File: src/rtl/bus_demux3_pkg.sv
// Shared types and defaults for the three-target request demultiplexer.
// Holds the FSM state encoding, target count and default address map.
// Pure declarations; no logic of its own.
package bus_demux3_pkg;

  typedef enum logic [1:0] {
    IDLE,
    REQ,
    WAIT,
    RESP
  } state_t;

  localparam int NUM_TARGETS = 3;

  // Target 0: data RAM (4 KiB), target 1: UART, target 2: timer.
  localparam logic [31:0] DEFAULT_BASE0 = 32'h0000_0000;
  localparam logic [31:0] DEFAULT_MASK0 = 32'hFFFF_F000;
  localparam logic [31:0] DEFAULT_BASE1 = 32'h1000_0000;
  localparam logic [31:0] DEFAULT_MASK1 = 32'hFFFF_FF00;
  localparam logic [31:0] DEFAULT_BASE2 = 32'h1000_0100;
  localparam logic [31:0] DEFAULT_MASK2 = 32'hFFFF_FF00;

  localparam int DEFAULT_TIMEOUT = 16;

  // A target matches when the masked address equals its base.
  function automatic logic addr_hit(input logic [31:0] addr,
                                    input logic [31:0] base,
                                    input logic [31:0] mask);
    return (addr & mask) == base;
  endfunction

endpackage

File: src/rtl/bus_demux3_if.sv
// Bundle of the initiator request/response channel and the three target channels.
// No latency: wires only.
// Backpressure is carried by req_ready and the per-target tN_ready lines.
interface bus_demux3_if;

  logic        req_valid;
  logic        req_ready;
  logic [31:0] req_addr;
  logic        req_we;
  logic [31:0] req_wdata;
  logic [3:0]  req_be;

  logic        resp_valid;
  logic [31:0] resp_rdata;
  logic        resp_err;

  logic        t0_valid, t0_ready, t0_we, t0_rvalid;
  logic [31:0] t0_addr, t0_wdata, t0_rdata;
  logic [3:0]  t0_be;

  logic        t1_valid, t1_ready, t1_we, t1_rvalid;
  logic [31:0] t1_addr, t1_wdata, t1_rdata;
  logic [3:0]  t1_be;

  logic        t2_valid, t2_ready, t2_we, t2_rvalid;
  logic [31:0] t2_addr, t2_wdata, t2_rdata;
  logic [3:0]  t2_be;

  // Initiator plus target models (the environment around the demux).
  modport master (
    output req_valid, req_addr, req_we, req_wdata, req_be,
    input  req_ready, resp_valid, resp_rdata, resp_err,
    input  t0_valid, t0_addr, t0_wdata, t0_we, t0_be,
    output t0_ready, t0_rvalid, t0_rdata,
    input  t1_valid, t1_addr, t1_wdata, t1_we, t1_be,
    output t1_ready, t1_rvalid, t1_rdata,
    input  t2_valid, t2_addr, t2_wdata, t2_we, t2_be,
    output t2_ready, t2_rvalid, t2_rdata
  );

  // The demux itself.
  modport slave (
    input  req_valid, req_addr, req_we, req_wdata, req_be,
    output req_ready, resp_valid, resp_rdata, resp_err,
    output t0_valid, t0_addr, t0_wdata, t0_we, t0_be,
    input  t0_ready, t0_rvalid, t0_rdata,
    output t1_valid, t1_addr, t1_wdata, t1_we, t1_be,
    input  t1_ready, t1_rvalid, t1_rdata,
    output t2_valid, t2_addr, t2_wdata, t2_we, t2_be,
    input  t2_ready, t2_rvalid, t2_rdata
  );

endinterface

File: src/rtl/bus_demux3_decode.sv
// Address decoder: maps a request address to {hit, target index}, lowest index wins.
// Latency: combinational.
// No flow control.
module bus_addr_decode
  import bus_demux3_pkg::*;
#(
  parameter logic [31:0] BASE0 = DEFAULT_BASE0,
  parameter logic [31:0] MASK0 = DEFAULT_MASK0,
  parameter logic [31:0] BASE1 = DEFAULT_BASE1,
  parameter logic [31:0] MASK1 = DEFAULT_MASK1,
  parameter logic [31:0] BASE2 = DEFAULT_BASE2,
  parameter logic [31:0] MASK2 = DEFAULT_MASK2
) (
  input  logic [31:0] i_addr,
  output logic        o_hit,
  output logic [1:0]  o_idx
);

  logic [NUM_TARGETS-1:0] w_hit;

  assign w_hit[0] = addr_hit(i_addr, BASE0, MASK0);
  assign w_hit[1] = addr_hit(i_addr, BASE1, MASK1);
  assign w_hit[2] = addr_hit(i_addr, BASE2, MASK2);

  // Priority encode overlapping windows: target 0 beats 1 beats 2.
  always_comb begin
    o_hit = |w_hit;
    o_idx = 2'd0;
    if (w_hit[0])      o_idx = 2'd0;
    else if (w_hit[1]) o_idx = 2'd1;
    else if (w_hit[2]) o_idx = 2'd2;
  end

endmodule

File: src/rtl/bus_demux3.sv
// Single-outstanding request demux from one initiator to three targets, with decode-miss and timeout errors.
// Latency: miss 1 cycle, zero-wait target 2 cycles, +1 per target wait cycle, capped at TIMEOUT+1.
// req_ready only in IDLE; the response strobe is never back-pressured.
module bus_demux3
  import bus_demux3_pkg::*;
#(
  parameter logic [31:0] BASE0   = DEFAULT_BASE0,
  parameter logic [31:0] MASK0   = DEFAULT_MASK0,
  parameter logic [31:0] BASE1   = DEFAULT_BASE1,
  parameter logic [31:0] MASK1   = DEFAULT_MASK1,
  parameter logic [31:0] BASE2   = DEFAULT_BASE2,
  parameter logic [31:0] MASK2   = DEFAULT_MASK2,
  parameter int          TIMEOUT = DEFAULT_TIMEOUT
) (
  input  logic       clk,
  input  logic       reset,
  bus_demux3_if.slave bus
);

  localparam int             CW       = $clog2(TIMEOUT + 1);
  localparam logic [CW-1:0]  CNT_MAX  = CW'(TIMEOUT);
  localparam logic [CW-1:0]  CNT_LAST = CW'(TIMEOUT - 1);

  state_t      r_state, w_state_nxt;
  logic [31:0] r_addr, r_wdata, r_rdata;
  logic [3:0]  r_be;
  logic        r_we, r_err;
  logic [1:0]  r_sel;
  logic [CW-1:0] r_cnt;

  logic        w_hit, w_accept, w_timeout, w_done;
  logic [1:0]  w_idx;
  logic        w_sel_ready, w_sel_rvalid;
  logic [31:0] w_sel_rdata;
  logic [NUM_TARGETS-1:0] w_t_ready, w_t_rvalid, w_t_drive;
  logic [31:0] w_t_rdata [NUM_TARGETS];

  bus_addr_decode #(
    .BASE0(BASE0), .MASK0(MASK0),
    .BASE1(BASE1), .MASK1(MASK1),
    .BASE2(BASE2), .MASK2(MASK2)
  ) u_decode (
    .i_addr (bus.req_addr),
    .o_hit  (w_hit),
    .o_idx  (w_idx)
  );

  assign w_t_ready    = {bus.t2_ready, bus.t1_ready, bus.t0_ready};
  assign w_t_rvalid   = {bus.t2_rvalid, bus.t1_rvalid, bus.t0_rvalid};
  assign w_t_rdata[0] = bus.t0_rdata;
  assign w_t_rdata[1] = bus.t1_rdata;
  assign w_t_rdata[2] = bus.t2_rdata;

  // Only the latched target is ever listened to; other targets' strobes are ignored.
  assign w_sel_ready  = w_t_ready[r_sel];
  assign w_sel_rvalid = w_t_rvalid[r_sel];
  assign w_sel_rdata  = w_t_rdata[r_sel];

  assign w_accept  = bus.req_valid && (r_state == IDLE);
  // The cycle in which the counter would reach TIMEOUT ends the transaction, overriding completion.
  assign w_timeout = ((r_state == REQ) || (r_state == WAIT)) && (r_cnt == CNT_LAST);
  assign w_done    = !w_timeout && w_sel_rvalid &&
                     (((r_state == REQ) && w_sel_ready) || (r_state == WAIT));

  // State register; reset aborts any transaction without a response.
  always_ff @(posedge clk or posedge reset) begin
    if (reset) r_state <= IDLE;
    else       r_state <= w_state_nxt;
  end

  // Next-state and target-select decode.
  always_comb begin
    w_state_nxt = r_state;
    w_t_drive   = '0;
    if (r_state == REQ) w_t_drive[r_sel] = 1'b1;
    case (r_state)
      IDLE:    if (w_accept) w_state_nxt = w_hit ? REQ : RESP;
      REQ:     if (w_timeout || w_done) w_state_nxt = RESP;
               else if (w_sel_ready)   w_state_nxt = WAIT;
      WAIT:    if (w_timeout || w_done) w_state_nxt = RESP;
      RESP:    w_state_nxt = IDLE;
      default: w_state_nxt = IDLE;
    endcase
  end

  // Request latch, timeout counter and registered response fields.
  always_ff @(posedge clk or posedge reset) begin
    if (reset) begin
      r_addr  <= '0;
      r_wdata <= '0;
      r_be    <= '0;
      r_we    <= 1'b0;
      r_sel   <= 2'd0;
      r_cnt   <= '0;
      r_rdata <= '0;
      r_err   <= 1'b0;
    end else begin
      if (w_accept) begin
        r_cnt <= '0;
        if (w_hit) begin
          r_addr  <= bus.req_addr;
          r_wdata <= bus.req_wdata;
          r_be    <= bus.req_be;
          r_we    <= bus.req_we;
          r_sel   <= w_idx;
        end else begin
          r_rdata <= '0;
          r_err   <= 1'b1;
        end
      end
      if (((r_state == REQ) || (r_state == WAIT)) && (r_cnt != CNT_MAX))
        r_cnt <= r_cnt + CW'(1);
      if (w_timeout) begin
        r_rdata <= '0;
        r_err   <= 1'b1;
      end else if (w_done) begin
        r_rdata <= r_we ? 32'h0 : w_sel_rdata;
        r_err   <= 1'b0;
      end
    end
  end

  assign bus.req_ready  = (r_state == IDLE);
  assign bus.resp_valid = (r_state == RESP);
  assign bus.resp_rdata = r_rdata;
  assign bus.resp_err   = r_err;

  assign bus.t0_valid = w_t_drive[0];
  assign bus.t0_addr  = w_t_drive[0] ? r_addr  : '0;
  assign bus.t0_wdata = w_t_drive[0] ? r_wdata : '0;
  assign bus.t0_be    = w_t_drive[0] ? r_be    : '0;
  assign bus.t0_we    = w_t_drive[0] & r_we;

  assign bus.t1_valid = w_t_drive[1];
  assign bus.t1_addr  = w_t_drive[1] ? r_addr  : '0;
  assign bus.t1_wdata = w_t_drive[1] ? r_wdata : '0;
  assign bus.t1_be    = w_t_drive[1] ? r_be    : '0;
  assign bus.t1_we    = w_t_drive[1] & r_we;

  assign bus.t2_valid = w_t_drive[2];
  assign bus.t2_addr  = w_t_drive[2] ? r_addr  : '0;
  assign bus.t2_wdata = w_t_drive[2] ? r_wdata : '0;
  assign bus.t2_be    = w_t_drive[2] ? r_be    : '0;
  assign bus.t2_we    = w_t_drive[2] & r_we;

endmodule

File: src/flat_wrapper.sv
// flat-port wrapper written by rule: the top's interface ports become plain ports
module bus_demux3_flat import bus_demux3_pkg::*;
#(
  parameter logic [31:0] BASE0   = DEFAULT_BASE0,
  parameter logic [31:0] MASK0   = DEFAULT_MASK0,
  parameter logic [31:0] BASE1   = DEFAULT_BASE1,
  parameter logic [31:0] MASK1   = DEFAULT_MASK1,
  parameter logic [31:0] BASE2   = DEFAULT_BASE2,
  parameter logic [31:0] MASK2   = DEFAULT_MASK2,
  parameter int          TIMEOUT = DEFAULT_TIMEOUT
)
  (clk, reset, bus_req_valid, bus_req_addr, bus_req_we, bus_req_wdata, bus_req_be, bus_req_ready, bus_resp_valid, bus_resp_rdata, bus_resp_err, bus_t0_valid, bus_t0_addr, bus_t0_wdata, bus_t0_we, bus_t0_be, bus_t0_ready, bus_t0_rvalid, bus_t0_rdata, bus_t1_valid, bus_t1_addr, bus_t1_wdata, bus_t1_we, bus_t1_be, bus_t1_ready, bus_t1_rvalid, bus_t1_rdata, bus_t2_valid, bus_t2_addr, bus_t2_wdata, bus_t2_we, bus_t2_be, bus_t2_ready, bus_t2_rvalid, bus_t2_rdata);
  bus_demux3_if bus_i ();
  input  logic clk;
  input  logic reset;
  input wire logic [$bits(bus_i.req_valid)-1:0] bus_req_valid;
  input wire logic [$bits(bus_i.req_addr)-1:0] bus_req_addr;
  input wire logic [$bits(bus_i.req_we)-1:0] bus_req_we;
  input wire logic [$bits(bus_i.req_wdata)-1:0] bus_req_wdata;
  input wire logic [$bits(bus_i.req_be)-1:0] bus_req_be;
  output wire logic [$bits(bus_i.req_ready)-1:0] bus_req_ready;
  output wire logic [$bits(bus_i.resp_valid)-1:0] bus_resp_valid;
  output wire logic [$bits(bus_i.resp_rdata)-1:0] bus_resp_rdata;
  output wire logic [$bits(bus_i.resp_err)-1:0] bus_resp_err;
  output wire logic [$bits(bus_i.t0_valid)-1:0] bus_t0_valid;
  output wire logic [$bits(bus_i.t0_addr)-1:0] bus_t0_addr;
  output wire logic [$bits(bus_i.t0_wdata)-1:0] bus_t0_wdata;
  output wire logic [$bits(bus_i.t0_we)-1:0] bus_t0_we;
  output wire logic [$bits(bus_i.t0_be)-1:0] bus_t0_be;
  input wire logic [$bits(bus_i.t0_ready)-1:0] bus_t0_ready;
  input wire logic [$bits(bus_i.t0_rvalid)-1:0] bus_t0_rvalid;
  input wire logic [$bits(bus_i.t0_rdata)-1:0] bus_t0_rdata;
  output wire logic [$bits(bus_i.t1_valid)-1:0] bus_t1_valid;
  output wire logic [$bits(bus_i.t1_addr)-1:0] bus_t1_addr;
  output wire logic [$bits(bus_i.t1_wdata)-1:0] bus_t1_wdata;
  output wire logic [$bits(bus_i.t1_we)-1:0] bus_t1_we;
  output wire logic [$bits(bus_i.t1_be)-1:0] bus_t1_be;
  input wire logic [$bits(bus_i.t1_ready)-1:0] bus_t1_ready;
  input wire logic [$bits(bus_i.t1_rvalid)-1:0] bus_t1_rvalid;
  input wire logic [$bits(bus_i.t1_rdata)-1:0] bus_t1_rdata;
  output wire logic [$bits(bus_i.t2_valid)-1:0] bus_t2_valid;
  output wire logic [$bits(bus_i.t2_addr)-1:0] bus_t2_addr;
  output wire logic [$bits(bus_i.t2_wdata)-1:0] bus_t2_wdata;
  output wire logic [$bits(bus_i.t2_we)-1:0] bus_t2_we;
  output wire logic [$bits(bus_i.t2_be)-1:0] bus_t2_be;
  input wire logic [$bits(bus_i.t2_ready)-1:0] bus_t2_ready;
  input wire logic [$bits(bus_i.t2_rvalid)-1:0] bus_t2_rvalid;
  input wire logic [$bits(bus_i.t2_rdata)-1:0] bus_t2_rdata;
  assign bus_i.req_valid = bus_req_valid;
  assign bus_i.req_addr = bus_req_addr;
  assign bus_i.req_we = bus_req_we;
  assign bus_i.req_wdata = bus_req_wdata;
  assign bus_i.req_be = bus_req_be;
  assign bus_req_ready = bus_i.req_ready;
  assign bus_resp_valid = bus_i.resp_valid;
  assign bus_resp_rdata = bus_i.resp_rdata;
  assign bus_resp_err = bus_i.resp_err;
  assign bus_t0_valid = bus_i.t0_valid;
  assign bus_t0_addr = bus_i.t0_addr;
  assign bus_t0_wdata = bus_i.t0_wdata;
  assign bus_t0_we = bus_i.t0_we;
  assign bus_t0_be = bus_i.t0_be;
  assign bus_i.t0_ready = bus_t0_ready;
  assign bus_i.t0_rvalid = bus_t0_rvalid;
  assign bus_i.t0_rdata = bus_t0_rdata;
  assign bus_t1_valid = bus_i.t1_valid;
  assign bus_t1_addr = bus_i.t1_addr;
  assign bus_t1_wdata = bus_i.t1_wdata;
  assign bus_t1_we = bus_i.t1_we;
  assign bus_t1_be = bus_i.t1_be;
  assign bus_i.t1_ready = bus_t1_ready;
  assign bus_i.t1_rvalid = bus_t1_rvalid;
  assign bus_i.t1_rdata = bus_t1_rdata;
  assign bus_t2_valid = bus_i.t2_valid;
  assign bus_t2_addr = bus_i.t2_addr;
  assign bus_t2_wdata = bus_i.t2_wdata;
  assign bus_t2_we = bus_i.t2_we;
  assign bus_t2_be = bus_i.t2_be;
  assign bus_i.t2_ready = bus_t2_ready;
  assign bus_i.t2_rvalid = bus_t2_rvalid;
  assign bus_i.t2_rdata = bus_t2_rdata;
  bus_demux3 #(.BASE0(BASE0), .MASK0(MASK0), .BASE1(BASE1), .MASK1(MASK1), .BASE2(BASE2), .MASK2(MASK2), .TIMEOUT(TIMEOUT)) u_core (.clk(clk), .reset(reset), .bus(bus_i));
endmodule
File: config.mk
export PLATFORM = ihp-sg13g2
export DESIGN_NAME = bus_demux3_flat
export DESIGN_NICKNAME = d
export VERILOG_FILES = /design/src/rtl/bus_demux3_pkg.sv /design/src/rtl/bus_demux3_if.sv /design/src/rtl/bus_demux3_decode.sv /design/src/rtl/bus_demux3.sv /design/src/flat_wrapper.sv
export SDC_FILE = /design/constraint.sdc
export NUM_CORES = 1
export LEC_CHECK = 0
export BUFFER_PORTS_ARGS = -buffer_cell sg13g2_buf_2
export CAP_MARGIN = 20
export CORE_UTILIZATION = 45
export DETAILED_ROUTE_END_ITERATION = 8
export PLACE_DENSITY_LB_ADDON = 0.1
export SETUP_SLACK_MARGIN = 0.05
export SYNTH_ARGS = -nofsm -noshare
export SYNTH_HDL_FRONTEND = slang
export SYNTH_HIERARCHICAL = 1
export SYNTH_SLANG_ARGS = --single-unit
File: constraint.sdc
create_clock -name clk -period 2.7 [get_ports clk]
set_input_delay 0.135 -clock clk [delete_from_list [all_inputs] [get_ports clk]]
set_output_delay 0.135 -clock clk [all_outputs]
set_load 0.05 [all_outputs]
== Word level (Yosys, flattened, before mapping) ==
Index checks and enable logic that the tools add are counted.
Storage, ports and cells
  bits in registers: 111
  input bits: 174
  output and inout bits: 245
  logic and storage cells: 86
Operators by class
  add/sub/neg operators: 1
  order comparisons: 3
  equality and inequality tests: 11
  muxes and demuxes: 39
  bitwise logic cells: 4
  reductions and logical operators: 19
Operators by type and width (count)
  $mux W32: 13
  $bmux W32 S2: 1
  $eq A24 B21 Y1 const B: 2
  $logic_not A32 Y1: 1
  $mux W2: 8
  $mux W4: 3
  $mux W5: 2
  $pmux W2 S4: 1
  $logic_and A1 B1 Y1: 7
  $mux W1: 7
  $add A5 B1 Y5 const B: 1
  $eq A5 B4 Y1 const B: 1
  $ne A5 B5 Y1 const B: 1
  $bmux W1 S2: 2
  $eq A2 B2 Y1 const B: 2
  $reduce_and A2 Y1: 2
  $and A1 B1 Y1: 3
  $ge A3 B3 Y1 const B: 1
  $logic_or A1 B1 Y1: 3
  $lt A2 B3 Y1 const B: 1
  $mux W3: 1
  $ne A3 B2 Y1 const B: 1
  $ne A3 B3 Y1 const B: 1
  $not A2 Y3: 1
  other kinds (11): 11

== Depth between registers and ports, before layout ==
Gate-level depths: netlist of the first run.
  depth in word-level cells: 9
  mapped depth: 10
  gate-level depth less buffers: 8

== Cells and area by module ==
Netlist of the first run, hierarchy kept.
Modules (own cells, without submodules)
  bus_demux3: instances 1, cells each 639, area each 11273.4 um^2, sequential area each 5437.8 um^2
  bus_addr_decode: instances 1, cells each 14, area each 163.3 um^2, sequential area each 0.0 um^2

== Worst setup path after synthesis of the first run ==
Ideal clock, no wire load.
  path kind: reg2out
  from: reg u_core.r_state[1]
  to: out bus_t2_wdata[10]
  data arrival time: 1.216 ns
  required time: 2.565 ns
  setup slack: 1.349 ns
  stages on the path, launching flop included: 8
  path buffers: 3
  path through: dfrbpq_1 buf_2 nand2b_1 nor2_1 and2_1 buf_1 buf_1 and2_1
Between the ends
  cells in the longest elaborated chain, start to end: 3
RTL lines
  start, declared: line bus_demux3.sv:24  | state_t r_state, w_state_nxt;
  start signal, assigned: line bus_demux3.sv:68  | else r_state <= w_state_nxt;
  $eq A2 B1 Y1: line bus_demux3.sv:75  | if (r_state == REQ) w_t_drive[r_sel] = 1'b1;
  $mux W3: line bus_demux3.sv:75
  net bus_t2_valid: line flat_wrapper.sv:41  | output wire logic [$bits(bus_i.t2_valid)-1:0] bus_t2_valid;
  $mux W32: line bus_demux3.sv:142  | assign bus.t2_wdata = w_t_drive[2] ? r_wdata : '0;
  end, declared: line flat_wrapper.sv:43  | output wire logic [$bits(bus_i.t2_wdata)-1:0] bus_t2_wdata;
The timed path passes the listed nets, and every way through them passes these cells.

== Worst setup path after layout of the first run ==
  from: reg u_core.r_sel[0]
  to: out bus_t1_wdata[17]
Between the ends
  cells in the longest elaborated chain, start to end: 6
  elaborated cells between the ends (all ways): 7
  those cells by class: order compare (2); mux (4); reduce/logical (1)
RTL lines
  start, declared: line bus_demux3.sv:28  | logic [1:0] r_sel;
  start signal, assigned: line bus_demux3.sv:105  | r_sel <= w_idx;
  $lt A2 B3 Y1 (not written as such) / $ge A2 B1 Y1 (equally long branches): line bus_demux3.sv:75
  $logic_and A1 B1 Y1 (not written as such): line bus_demux3.sv:75
  $mux W1 (not written as such): line bus_demux3.sv:75
  $demux W1 S2 (*): line bus_demux3.sv:75
  $mux W3 (*): line bus_demux3.sv:75
  $mux W32 (*): line bus_demux3.sv:136  | assign bus.t1_wdata = w_t_drive[1] ? r_wdata : '0;
  end, declared: line flat_wrapper.sv:35  | output wire logic [$bits(bus_i.t1_wdata)-1:0] bus_t1_wdata;
Every way passes the cells marked *; elsewhere a longest branch is shown, timed or not.

==> impl_results.md, run 1 <==
* Remaining Overflow, GRT at 0
* Die height at approximately 190 um
* Vias at 6228
* Ys Warns at 5
* Number of global-route vias before repair at roughly 6600
* Most frequent cells in the layout: buf_2, and2_1, dfrbpq_1
* Leakage power at roughly 650 nW
* Startpoint types: flop
* CP Class: reg -> out
* Most common cell on crit path: buf_1
* Num rows at a little over 40
* Final hold violation count at 0
* Final setup viols at 0
* Number of remaining DRC errors at 0
* Power Density at about 340 mW/mm^2
* HP Class: in -> reg
* R2R Setup Slk at 0.81 ns
* Largest net degree at the start of global routing at 17
* Post-CTS setup repair buffer count at 0
* WL Metal2 at 17400 um
* Register area share after synthesis at 0.475
* Max FO, Critical Path at 8
* Max_cap viols at 0
* Max H-tree Level at 4
* Outcome: finished with violations
* Final cell count without fillers at 1118
* Min Tclk post-route at approximately 2.1 ns
* Tapcell Cnt at 0
* Detailed Route WL at 33800 um
* Failing checks: max-fanout violations
* Placeable Area at approximately 0.025 sq mm
* Share of post-route cells with drive strength above 1 at 0.395
* CTS Hold Bufs at 0
* Critical path endpoint category: output pin
* Uppermost layer routed: Metal4
* I/O pins at 419
* Initial Util at 0.465
* TNS Setup at 0 ns
* Area Overhead vs Synth at 40.7%
* Reg2Reg Depth at 7
* Max Slew Vio Count at 0
* Critical Path AT at roughly 2.0 ns
* Syn nets at a little over 800
* WL per Instance at around 30 um
* Post-route ant nets at 0
* Final #Nets at between 1000 and 1500
* Origin of the worst setup path: u_core/r_sel[0]$_DFFE_PP0P_
* PostCTS Resize Cnt at 0
* Clk_skew at 0.00284 ns
* Port Buffer Count at roughly 420
* TritonCTS clock tree: built
* Slowest-stage cell, CP: nor2b_2
* Slew headroom at 0.850
* Clock sink count at 111
* TritonCTS Buffers at 17
* Final worst-path cycle share at 0.781
* DRT iter0 DRCs at around 270
* Drt first pass iters at 4
* Mean Syn Cell Area at about 18 sq um
* DP HPWL at 28700 um
* Global placer's final weighted congestion at between 0.6 and 0.7
* Die width at roughly 190 um
* CP Cell Sequence: nor2b_2 > nor2b_2 > buf_1 > buf_1 > buf_1 > and2_1 > buf_2
* Wire length on Metal3 at about 16000 um
* Critical R2R Capture: u_core/bus.resp_rdata[1]$_DFFE_PP0P_
* Die area at around 0.038 sq mm
* DR vias/cell at 5.57
* Req. time, crit path at between 2 and 3 ns
* Root buf cell: buf_8
* R2r startpoint: u_core/r_sel[0]$_DFFE_PP0P_
* Post-Syn Instances at about 650
* Peak VDD IR at roughly 5.4 mV
* Clk pin slew, worst setup/hold paths at roughly 0.030 ns
* CP endpoint: bus_t1_wdata[17]
* Distinct cells, synth at 27
* Ant diodes at 0
* Worst-margin pin slew at ~0.38 ns
* Max frequency at around 470 MHz
* Clock latency on the worst-skew pair at 0.29 ns
* Synthesized flop and latch total at 111
* Dpl cells at 1100
* Hold WS at ~0.031 ns
* Max-fanout violation count at 1
* Global-route wire length before repair at 49500 um
* Initial antenna violation count at 0
* Core Util, Final at 0.654
* RSZ-0062 raised after global routing: false
* Gr usage total at 0.115
* Most common cell after layout, fill and taps aside: buf_2
* Dominant synthesized flop cell: dfrbpq_1
* Bufs on Longest Clock Path at 2
* Critical Path Max Stage Delay at 0.35 ns
* Metal4 Wirelength at between 500 and 600 um
* # fillers at 1258
* Post-Syn Area at 0.0114 sq mm
worst min-delay path by stage:
stage	start	slack, ns	depth (start not counted)	endpoint
after floorplan	bus_req_addr[5]	0.27	1	u_core/r_addr[5]$_DFFE_PP0P_
after global placement	u_core/bus.resp_rdata[14]$_DFFE_PP0P_	0.28	2	u_core/bus.resp_rdata[14]$_DFFE_PP0P_
after detailed placement	u_core/bus.resp_rdata[21]$_DFFE_PP0P_	0.28	2	u_core/bus.resp_rdata[21]$_DFFE_PP0P_
after CTS	bus_req_wdata[7]	0.01	2	u_core/r_wdata[7]$_DFFE_PP0P_
after global routing	bus_req_wdata[7]	0.009	2	u_core/r_wdata[7]$_DFFE_PP0P_
final	bus_req_wdata[7]	0.03	2	u_core/r_wdata[7]$_DFFE_PP0P_
cell type report:
class                           instances  area [sq um]  area share
Clock buffer                           17           749      0.0466
Clock inverter                          1          5.44    0.000338
Inverter                                8          43.5     0.00271
Multi-Input combinational cell        474          5420       0.337
Sequential cell                       111          5440       0.338
Timing Repair Buffer                  507          4440       0.276
logic make-up after synthesis:
kind of cell / Yosys count / synth area share
buffers and inverters: 68 / 0.0508
flip-flops: 111 / 0.475
AO/OA/AOI/OAI: 112 / 0.0960
multiplexers: 106 / 0.168
AND/OR/NAND/NOR: 253 / 0.206
XOR/XNOR: 3 / 0.00381
per-stage QoR:
stage | cell area [sq um] | total power [mW] | setup WS (ns)
3_5_place_dp | 15300 | 4.15 | 0.793
3_3_place_gp | 15300 | 4.13 | 0.846
4_1_cts | 16100 | 5.49 | 0.558
5_1_grt | 16100 | 5.67 | 0.433
6_report | 16100 | 5.46 | 0.591
2_1_floorplan | 11400 | 3.70 | 0.452
metal layers:
metal | track usage | up-vias
Metal2 | 0.275 | 2922
Metal1 | - | 3240
Metal3 | 0.194 | 66
Metal5 | 0 | -
Metal4 | 0 | 0
cell usage after synthesis, types with 2 or more instances:
cell type  instances  share of area
and2_1           211           0.17
dfrbpq_1         111           0.48
mux2_1           106           0.17
o21ai_1           72          0.057
buf_1             48          0.030
a22oi_1           34          0.032
inv_1              8         0.0038
nand2_1            6         0.0038
nor3_1             6         0.0048
nor2b_1            5         0.0040
nor4_1             5         0.0048
buf_2              4         0.0032
buf_4              4         0.0051
buf_8              4         0.0082
nand3_1            4         0.0032
nor2_1             4         0.0025
a21o_1             3         0.0033
nor4_2             3         0.0057
xor2_1             3         0.0038
a221oi_1           2         0.0025
nand2b_1           2         0.0016
nor2b_2            2         0.0022
or4_1              2         0.0025
where the power goes:
group	switching, mW	internal, mW
logic	0.952	0.407
clock network	0.446	0.887
registers	0.126	2.64
total	1.52	3.93
state kept, by name, indices dropped and copies added, names as in the netlist:
name                   flops
u_core/bus.resp_rdata     32
u_core/r_addr             32
u_core/r_wdata            32
u_core/r_cnt               5
u_core/r_be                4
u_core/r_sel               2
u_core/r_state             2
u_core/bus.resp_err        1
u_core/r_we                1
critical path, delay by kind of cell (launching register included):
family,cells,cell delay (ns)
buffers and inverters,4,0.72
flip-flops,1,0.25
AND/OR/NAND/NOR,3,0.70
Note: power is estimated with default switching activity, not from simulation.
==> run 2: changes to the inputs <==
--- a/config.mk
+++ b/config.mk
@@ -5,6 +5,7 @@
 export SDC_FILE = /design/constraint.sdc
 export NUM_CORES = 1
 export LEC_CHECK = 0
+export ABC_AREA = 1
 export BUFFER_PORTS_ARGS = -buffer_cell sg13g2_buf_2
 export CAP_MARGIN = 20
 export CORE_UTILIZATION = 45
==> constraint.sdc (replaced) <==
create_clock -name clk -period 2.1 [get_ports clk]
set_input_delay 0.105 -clock clk [delete_from_list [all_inputs] [get_ports clk]]
set_output_delay 0.105 -clock clk [all_outputs]
set_load 0.05 [all_outputs]
==> run 2 against run 1 <==
Net effect: the flow still finishes with violations (max-fanout violations); critical path type unchanged; register-to-register slack lost 0.23 ns; total power is 4.3% lower; worst setup slack worse by 0.33 ns; synthesized cell count increased by 40%; critical endpoint is now bus_t2_addr[0].
==> impl_results.md, run 2 <==
* Initial Util at 0.457
* Num rows at between 40 and 50
* Number of global-route vias before repair at 7942
* Synthesized flop and latch total at 111
* WL Metal2 at between 15000 and 20000 um
* Post-synth top area cell: dfrbpq_1
* Die width at approximately 200 um
* Detailed Route WL at 37400 um
* Metal4 Wirelength at approximately 700 um
* Clock latency on the worst-skew pair at roughly 0.3 ns
* I/O pins at 419
* Critical Path AT at 1.73 ns
* CP Cell Sequence: inv_2 > nor2_2 > buf_1 > inv_4 > nor2_1 > inv_2 > buf_1 > buf_1 > nor2_1 > buf_2
* Root buf cell: buf_8
* DR vias/cell at approximately 5.3
* CP endpoint: bus_t2_addr[0]
* HP Class: in -> reg
* Bufs on Longest Clock Path at 2
* Wire length on Metal3 at about 18000 um
* Post-Syn Area at about 0.012 sq mm
* DRT iter0 DRCs at 368
* Post-CTS setup repair buffer count at 0
* Slew headroom at 0.841
* Remaining Overflow, GRT at 0
* Worst-margin pin slew at between 0.3 and 0.4 ns
* Initial antenna violation count at 0
* Critical path endpoint category: output pin
* Drt first pass iters at 5
* Clk_skew at around 0.0037 ns
* Max H-tree Level at 4
* TritonCTS clock tree: built
* Origin of the worst setup path: u_core/r_sel[1]$_DFFE_PP0P_
* # fillers at roughly 1400
* DP HPWL at approximately 30000 um
* RSZ-0062 raised after global routing: false
* Syn nets at ~1100
* Leakage power at 696 nW
* Commonest cells post-synth: nor2_1, dfrbpq_1, a21oi_1, inv_1, nand3_1
* TNS Setup at 0 ns
* Post-synth top area share at 0.446
* Register area share after synthesis at 0.446
* Max FO, Critical Path at 8
* Cell with the most instances after synthesis: nor2_1
* Most common cell after layout, fill and taps aside: buf_2
* Global placer's final weighted congestion at roughly 0.65
* Vias at around 7700
* Final hold violation count at 0
* Max_cap viols at 0
* Max-fanout violation count at 1
* Power Density at around 300 mW/mm^2
* Clk pin slew, worst setup/hold paths at approximately 0.030 ns
* Failing checks: max-fanout violations
* Share of post-route cells with drive strength above 1 at 0.334
* R2r startpoint: u_core/r_sel[1]$_DFFE_PP0P_
* Global-route wire length before repair at 55100 um
* Post-Syn Instances at 915
* Reg2Reg Depth at 13
* Dominant synthesized flop cell: dfrbpq_1
* Min Tclk post-route at around 1.8 ns
* Most area-consuming cells after synthesis: dfrbpq_1, nor2_1, a21oi_1
* Outcome: finished with violations
* Ant diodes at 0
* Critical R2R Capture: u_core/bus.resp_rdata[5]$_DFFE_PP0P_
* Placeable Area at between 0.02 and 0.03 sq mm
* Distinct cells, synth at 25
* Gr usage total at 0.121
* Most common cell on crit path: buf_1
* Clock sink count at roughly 110
* Final #Nets at 1635
* R2R Setup Slk at 0.58 ns
* Max frequency at 544 MHz
* Post-route ant nets at 0
* Mean Syn Cell Area at approximately 13 sq um
* Die area at about 0.040 sq mm
* Hold WS at roughly 0.011 ns
* Peak VDD IR at around 23 mV
* Req. time, crit path at ~2 ns
* Largest net degree at the start of global routing at 17
* TritonCTS Buffers at 17
* Ys Warns at 5
* Startpoint types: flop
* Die height at 200 um
* Tapcell Cnt at 0
* Uppermost layer routed: Metal4
* Area Overhead vs Synth at 46.1%
* Final setup viols at 0
* Multi-input logic area at about 0.0053 sq mm
* WL per Instance at roughly 26 um
* Most frequent cells in the layout: buf_2, nor2_1, dfrbpq_1
* Port Buffer Count at about 420
* Register area at 0.00544 sq mm
* Max Slew Vio Count at 0
* Number of remaining DRC errors at 0
* Critical Path Max Stage Delay at approximately 0.21 ns
* Slowest-stage cell, CP: dfrbpq_1
* CP Class: reg -> out
* Final worst-path cycle share at 0.876
run 2: final cells by class:
cell class / instances / share of cell area
clock buffers: 17 / 0.0421
flip-flops and latches: 111 / 0.306
clock inverters: 1 / 0.000306
inverters: 92 / 0.0290
repair buffers: 599 / 0.323
multi-input cells: 640 / 0.300
run 2: kinds of logic (layout without fill, tap and decap cells):
family | after synthesis | in the layout | synth area share
AO/OA/AOI/OAI | 127 | 127 | 0.105
buffers and inverters | 164 | 709 | 0.115
flip-flops | 111 | 111 | 0.446
AND/OR/NAND/NOR | 513 | 513 | 0.334
run 2: what timing repair did:
item                                   CTS  global route
resized for setup                        0             0
endpoints found under the hold margin   67             0
hold buffers                            67             0
run 2: layer usage:
layer / track usage / up-vias
Metal1: - / 4064
Metal4: 0.00100 / 0
Metal5: 0 / -
Metal3: 0.206 / 115
Metal2: 0.286 / 3528
run 2: critical path, delay by kind of cell, from the launching register on:
kind	cells	cell delay (ns)
simple gates	3	0.37
buf+inv	7	0.85
flops	1	0.21
run 2: power breakdown:
part           internal [mW]  switching [mW]
Combinational          0.294           0.402
Clock                   1.14           0.577
Sequential              2.76          0.0422
Total                   4.20            1.02
run 2: worst min path at each step:
stage	startpoint	cells after the start	endpoint	slack, ns
finish	bus_req_addr[28]	3	u_core/r_addr[28]$_DFFE_PP0P_	0.01
global route	bus_req_addr[29]	3	u_core/r_addr[29]$_DFFE_PP0P_	0.005
CTS	bus_req_addr[28]	3	u_core/r_addr[28]$_DFFE_PP0P_	0.0007
detailed placement	bus_req_wdata[29]	3	u_core/r_wdata[29]$_DFFE_PP0P_	0.28
global placement	u_core/bus.resp_rdata[0]$_DFFE_PP0P_	2	u_core/bus.resp_rdata[0]$_DFFE_PP0P_	0.28
floorplan	bus_req_addr[0]	2	u_core/r_addr[0]$_DFFE_PP0P_	0.22
run 2: through the flow:
step                utilization  total power, mW  setup slack, ns  cells  cell area (sq um)
floorplan                     -             3.29            0.551    915              12200
global placement          0.598             3.43            0.514   1375              16000
detailed placement        0.598             3.44            0.473   1375              16000
CTS                       0.667             5.25            0.273   1460              17800
global route              0.667             5.41           0.0819   1460              17800
finish                    0.667             5.22            0.261   1460              17800
==> run 3: changes to the inputs <==
==> constraint.sdc (replaced) <==
create_clock -name clk -period 1.97 [get_ports clk]
set_input_delay 0.0985 -clock clk [delete_from_list [all_inputs] [get_ports clk]]
set_output_delay 0.0985 -clock clk [all_outputs]
set_load 0.05 [all_outputs]
==> run 3 against run 2 <==
Net effect: the run still ends with max-fanout violations unresolved; non-clock buffer count rose by 6; register-to-register slack lost 0.18 ns; die area unchanged; critical path type unchanged; highest routed layer unchanged.
==> impl_results.md, run 3 (synthesized netlist as in run 2, its figures left out) <==
* Number of global-route vias before repair at approximately 8000
* Peak VDD IR at 8.10 mV
* Req. time, crit path at ~1.9 ns
* WL per Instance at 26.1 um
* Placeable Area at ~0.027 sq mm
* Drt first pass iters at 4
* Gr usage total at 0.125
* Share of post-route cells with drive strength above 1 at 0.329
* Die height at roughly 200 um
* Clk pin slew, worst setup/hold paths at about 0.03 ns
* Die width at between 150 and 200 um
* Max-fanout violation count at 1
* Max Slew Vio Count at 0
* Max frequency at a little under 600 MHz
* Failing checks: max-fanout violations
* Area Overhead vs Synth at 46.4%
* Critical path endpoint category: output pin
* Slowest-stage cell, CP: dfrbpq_1
* DP HPWL at 31000 um
* Global-route wire length before repair at approximately 57000 um
* Min Tclk post-route at between 1.5 and 2 ns
* TritonCTS Buffers at 17
* Critical Path Max Stage Delay at 0.20 ns
* Most frequent cells in the layout: buf_2, nor2_1, buf_1
* Final hold violation count at 0
* Most common cell after layout, fill and taps aside: buf_2
* Slew headroom at 0.869
* Core Util, Final at 0.668
* Leakage power at 680 nW
* Bufs on Longest Clock Path at 2
* Final #Nets at about 1600
* Vias at 7759
* Post-place instance area at approximately 0.016 sq mm
* TritonCTS clock tree: built
* Initial Util at 0.457
* Detailed Route WL at approximately 38000 um
* Port Buffer Count at roughly 420
* Clock latency on the worst-skew pair at about 0.30 ns
* RSZ-0062 raised after global routing: false
* Power Density at roughly 310 mW/mm^2
* Remaining Overflow, GRT at 0
* Worst-margin pin slew at 0.329 ns
* Post-route ant nets at 0
* DRT iter0 DRCs at 433
* CP Cell Sequence: inv_2 > nand2_2 > buf_1 > nor2_1 > inv_2 > buf_1 > buf_1 > nor2_1 > buf_2
* Initial antenna violation count at 0
* Critical Path AT at approximately 1.6 ns
* DR vias/cell at 5.29
* Max_cap viols at 0
* Max FO, Critical Path at 8
* Startpoint types: flop
* I/O pins at between 400 and 500
* Largest net degree at the start of global routing at 17
* Root buf cell: buf_8
* Clock sink count at around 110
* Number of remaining DRC errors at 0
* Num rows at 43
* Final Cell Area at about 0.018 sq mm
* Post-CTS setup repair buffer count at 0
* HP Class: in -> reg
* Tapcell Cnt at 0
* Global placer's final weighted congestion at between 0.6 and 0.7
* Final worst-path cycle share at 0.878
* CP Class: reg -> out
* Outcome: finished with violations
* TNS Setup at 0 ns
* Clk_skew at 0.00405 ns
* Die area at 0.0398 sq mm
* Most common cell on crit path: buf_1
* Ant diodes at 0
* Final setup viols at 0
* Max H-tree Level at 4
## run 3: critical path: cells and delay by family, from the launching register on
kind | cells | cell delay (ns)
DFF | 1 | 0.20
and+or+nand+nor | 3 | 0.29
buffers and inverters | 6 | 0.83
## run 3: metal layers
layer   GRT usage  part of all wire  wire, um
Metal3      0.208              0.47     18100
Metal4    0.00234             0.023       884
Metal5          0                 0         0
Metal2      0.299              0.50     19300
## run 3: power breakdown
group | total (mW) | internal (mW) | switching [mW]
combinational | 0.752 | 0.317 | 0.435
clock | 1.85 | 1.22 | 0.631
sequential | 2.99 | 2.95 | 0.0450
## run 3: what timing repair did
item,in CTS,in global routing
setup endpoints to repair,0,7
hold buffers,69,0
endpoints found under the hold margin,69,0
gates resized for setup,0,1
## run 3: final timing paths
path,start,endpoint,slack [ns],depth (start not counted)
min in group asynchronous,reset,u_core/r_sel[0]$_DFFE_PP0P_,0.25,3
min,bus_t1_rdata[5],u_core/bus.resp_rdata[5]$_DFFE_PP0P_,0.09,5
max reg2reg,u_core/r_sel[1]$_DFFE_PP0P_,u_core/bus.resp_rdata[7]$_DFFE_PP0P_,0.40,13
min reg2reg,u_core/bus.resp_rdata[17]$_DFFE_PP0P_,u_core/bus.resp_rdata[17]$_DFFE_PP0P_,0.29,2
max,u_core/r_sel[1]$_DFFE_PP0P_,bus_t1_addr[19],0.24,9
max in group asynchronous,reset,u_core/r_wdata[30]$_DFFE_PP0P_,1.36,4
## run 3: through the flow
stage               setup WS, ns  hold WS [ns]  cells  total power [mW]
global placement           0.443         0.274   1379              3.66
floorplan                  0.428         0.213    915              3.51
detailed placement         0.371         0.277   1379              3.67
finish                     0.240        0.0914   1466              5.59
CTS                        0.200        0.0705   1466              5.62
global route              0.0546        0.0724   1466              5.77
## run 3: final cells by class
cell class | count | area (sq um)
fill | 1424 | 8850
timing repair buffer | 605 | 5780
sequential | 111 | 5440
multi-input combinational | 640 | 5350
clock buffer | 17 | 749
inverter | 92 | 515
clock inverter | 1 | 5.44
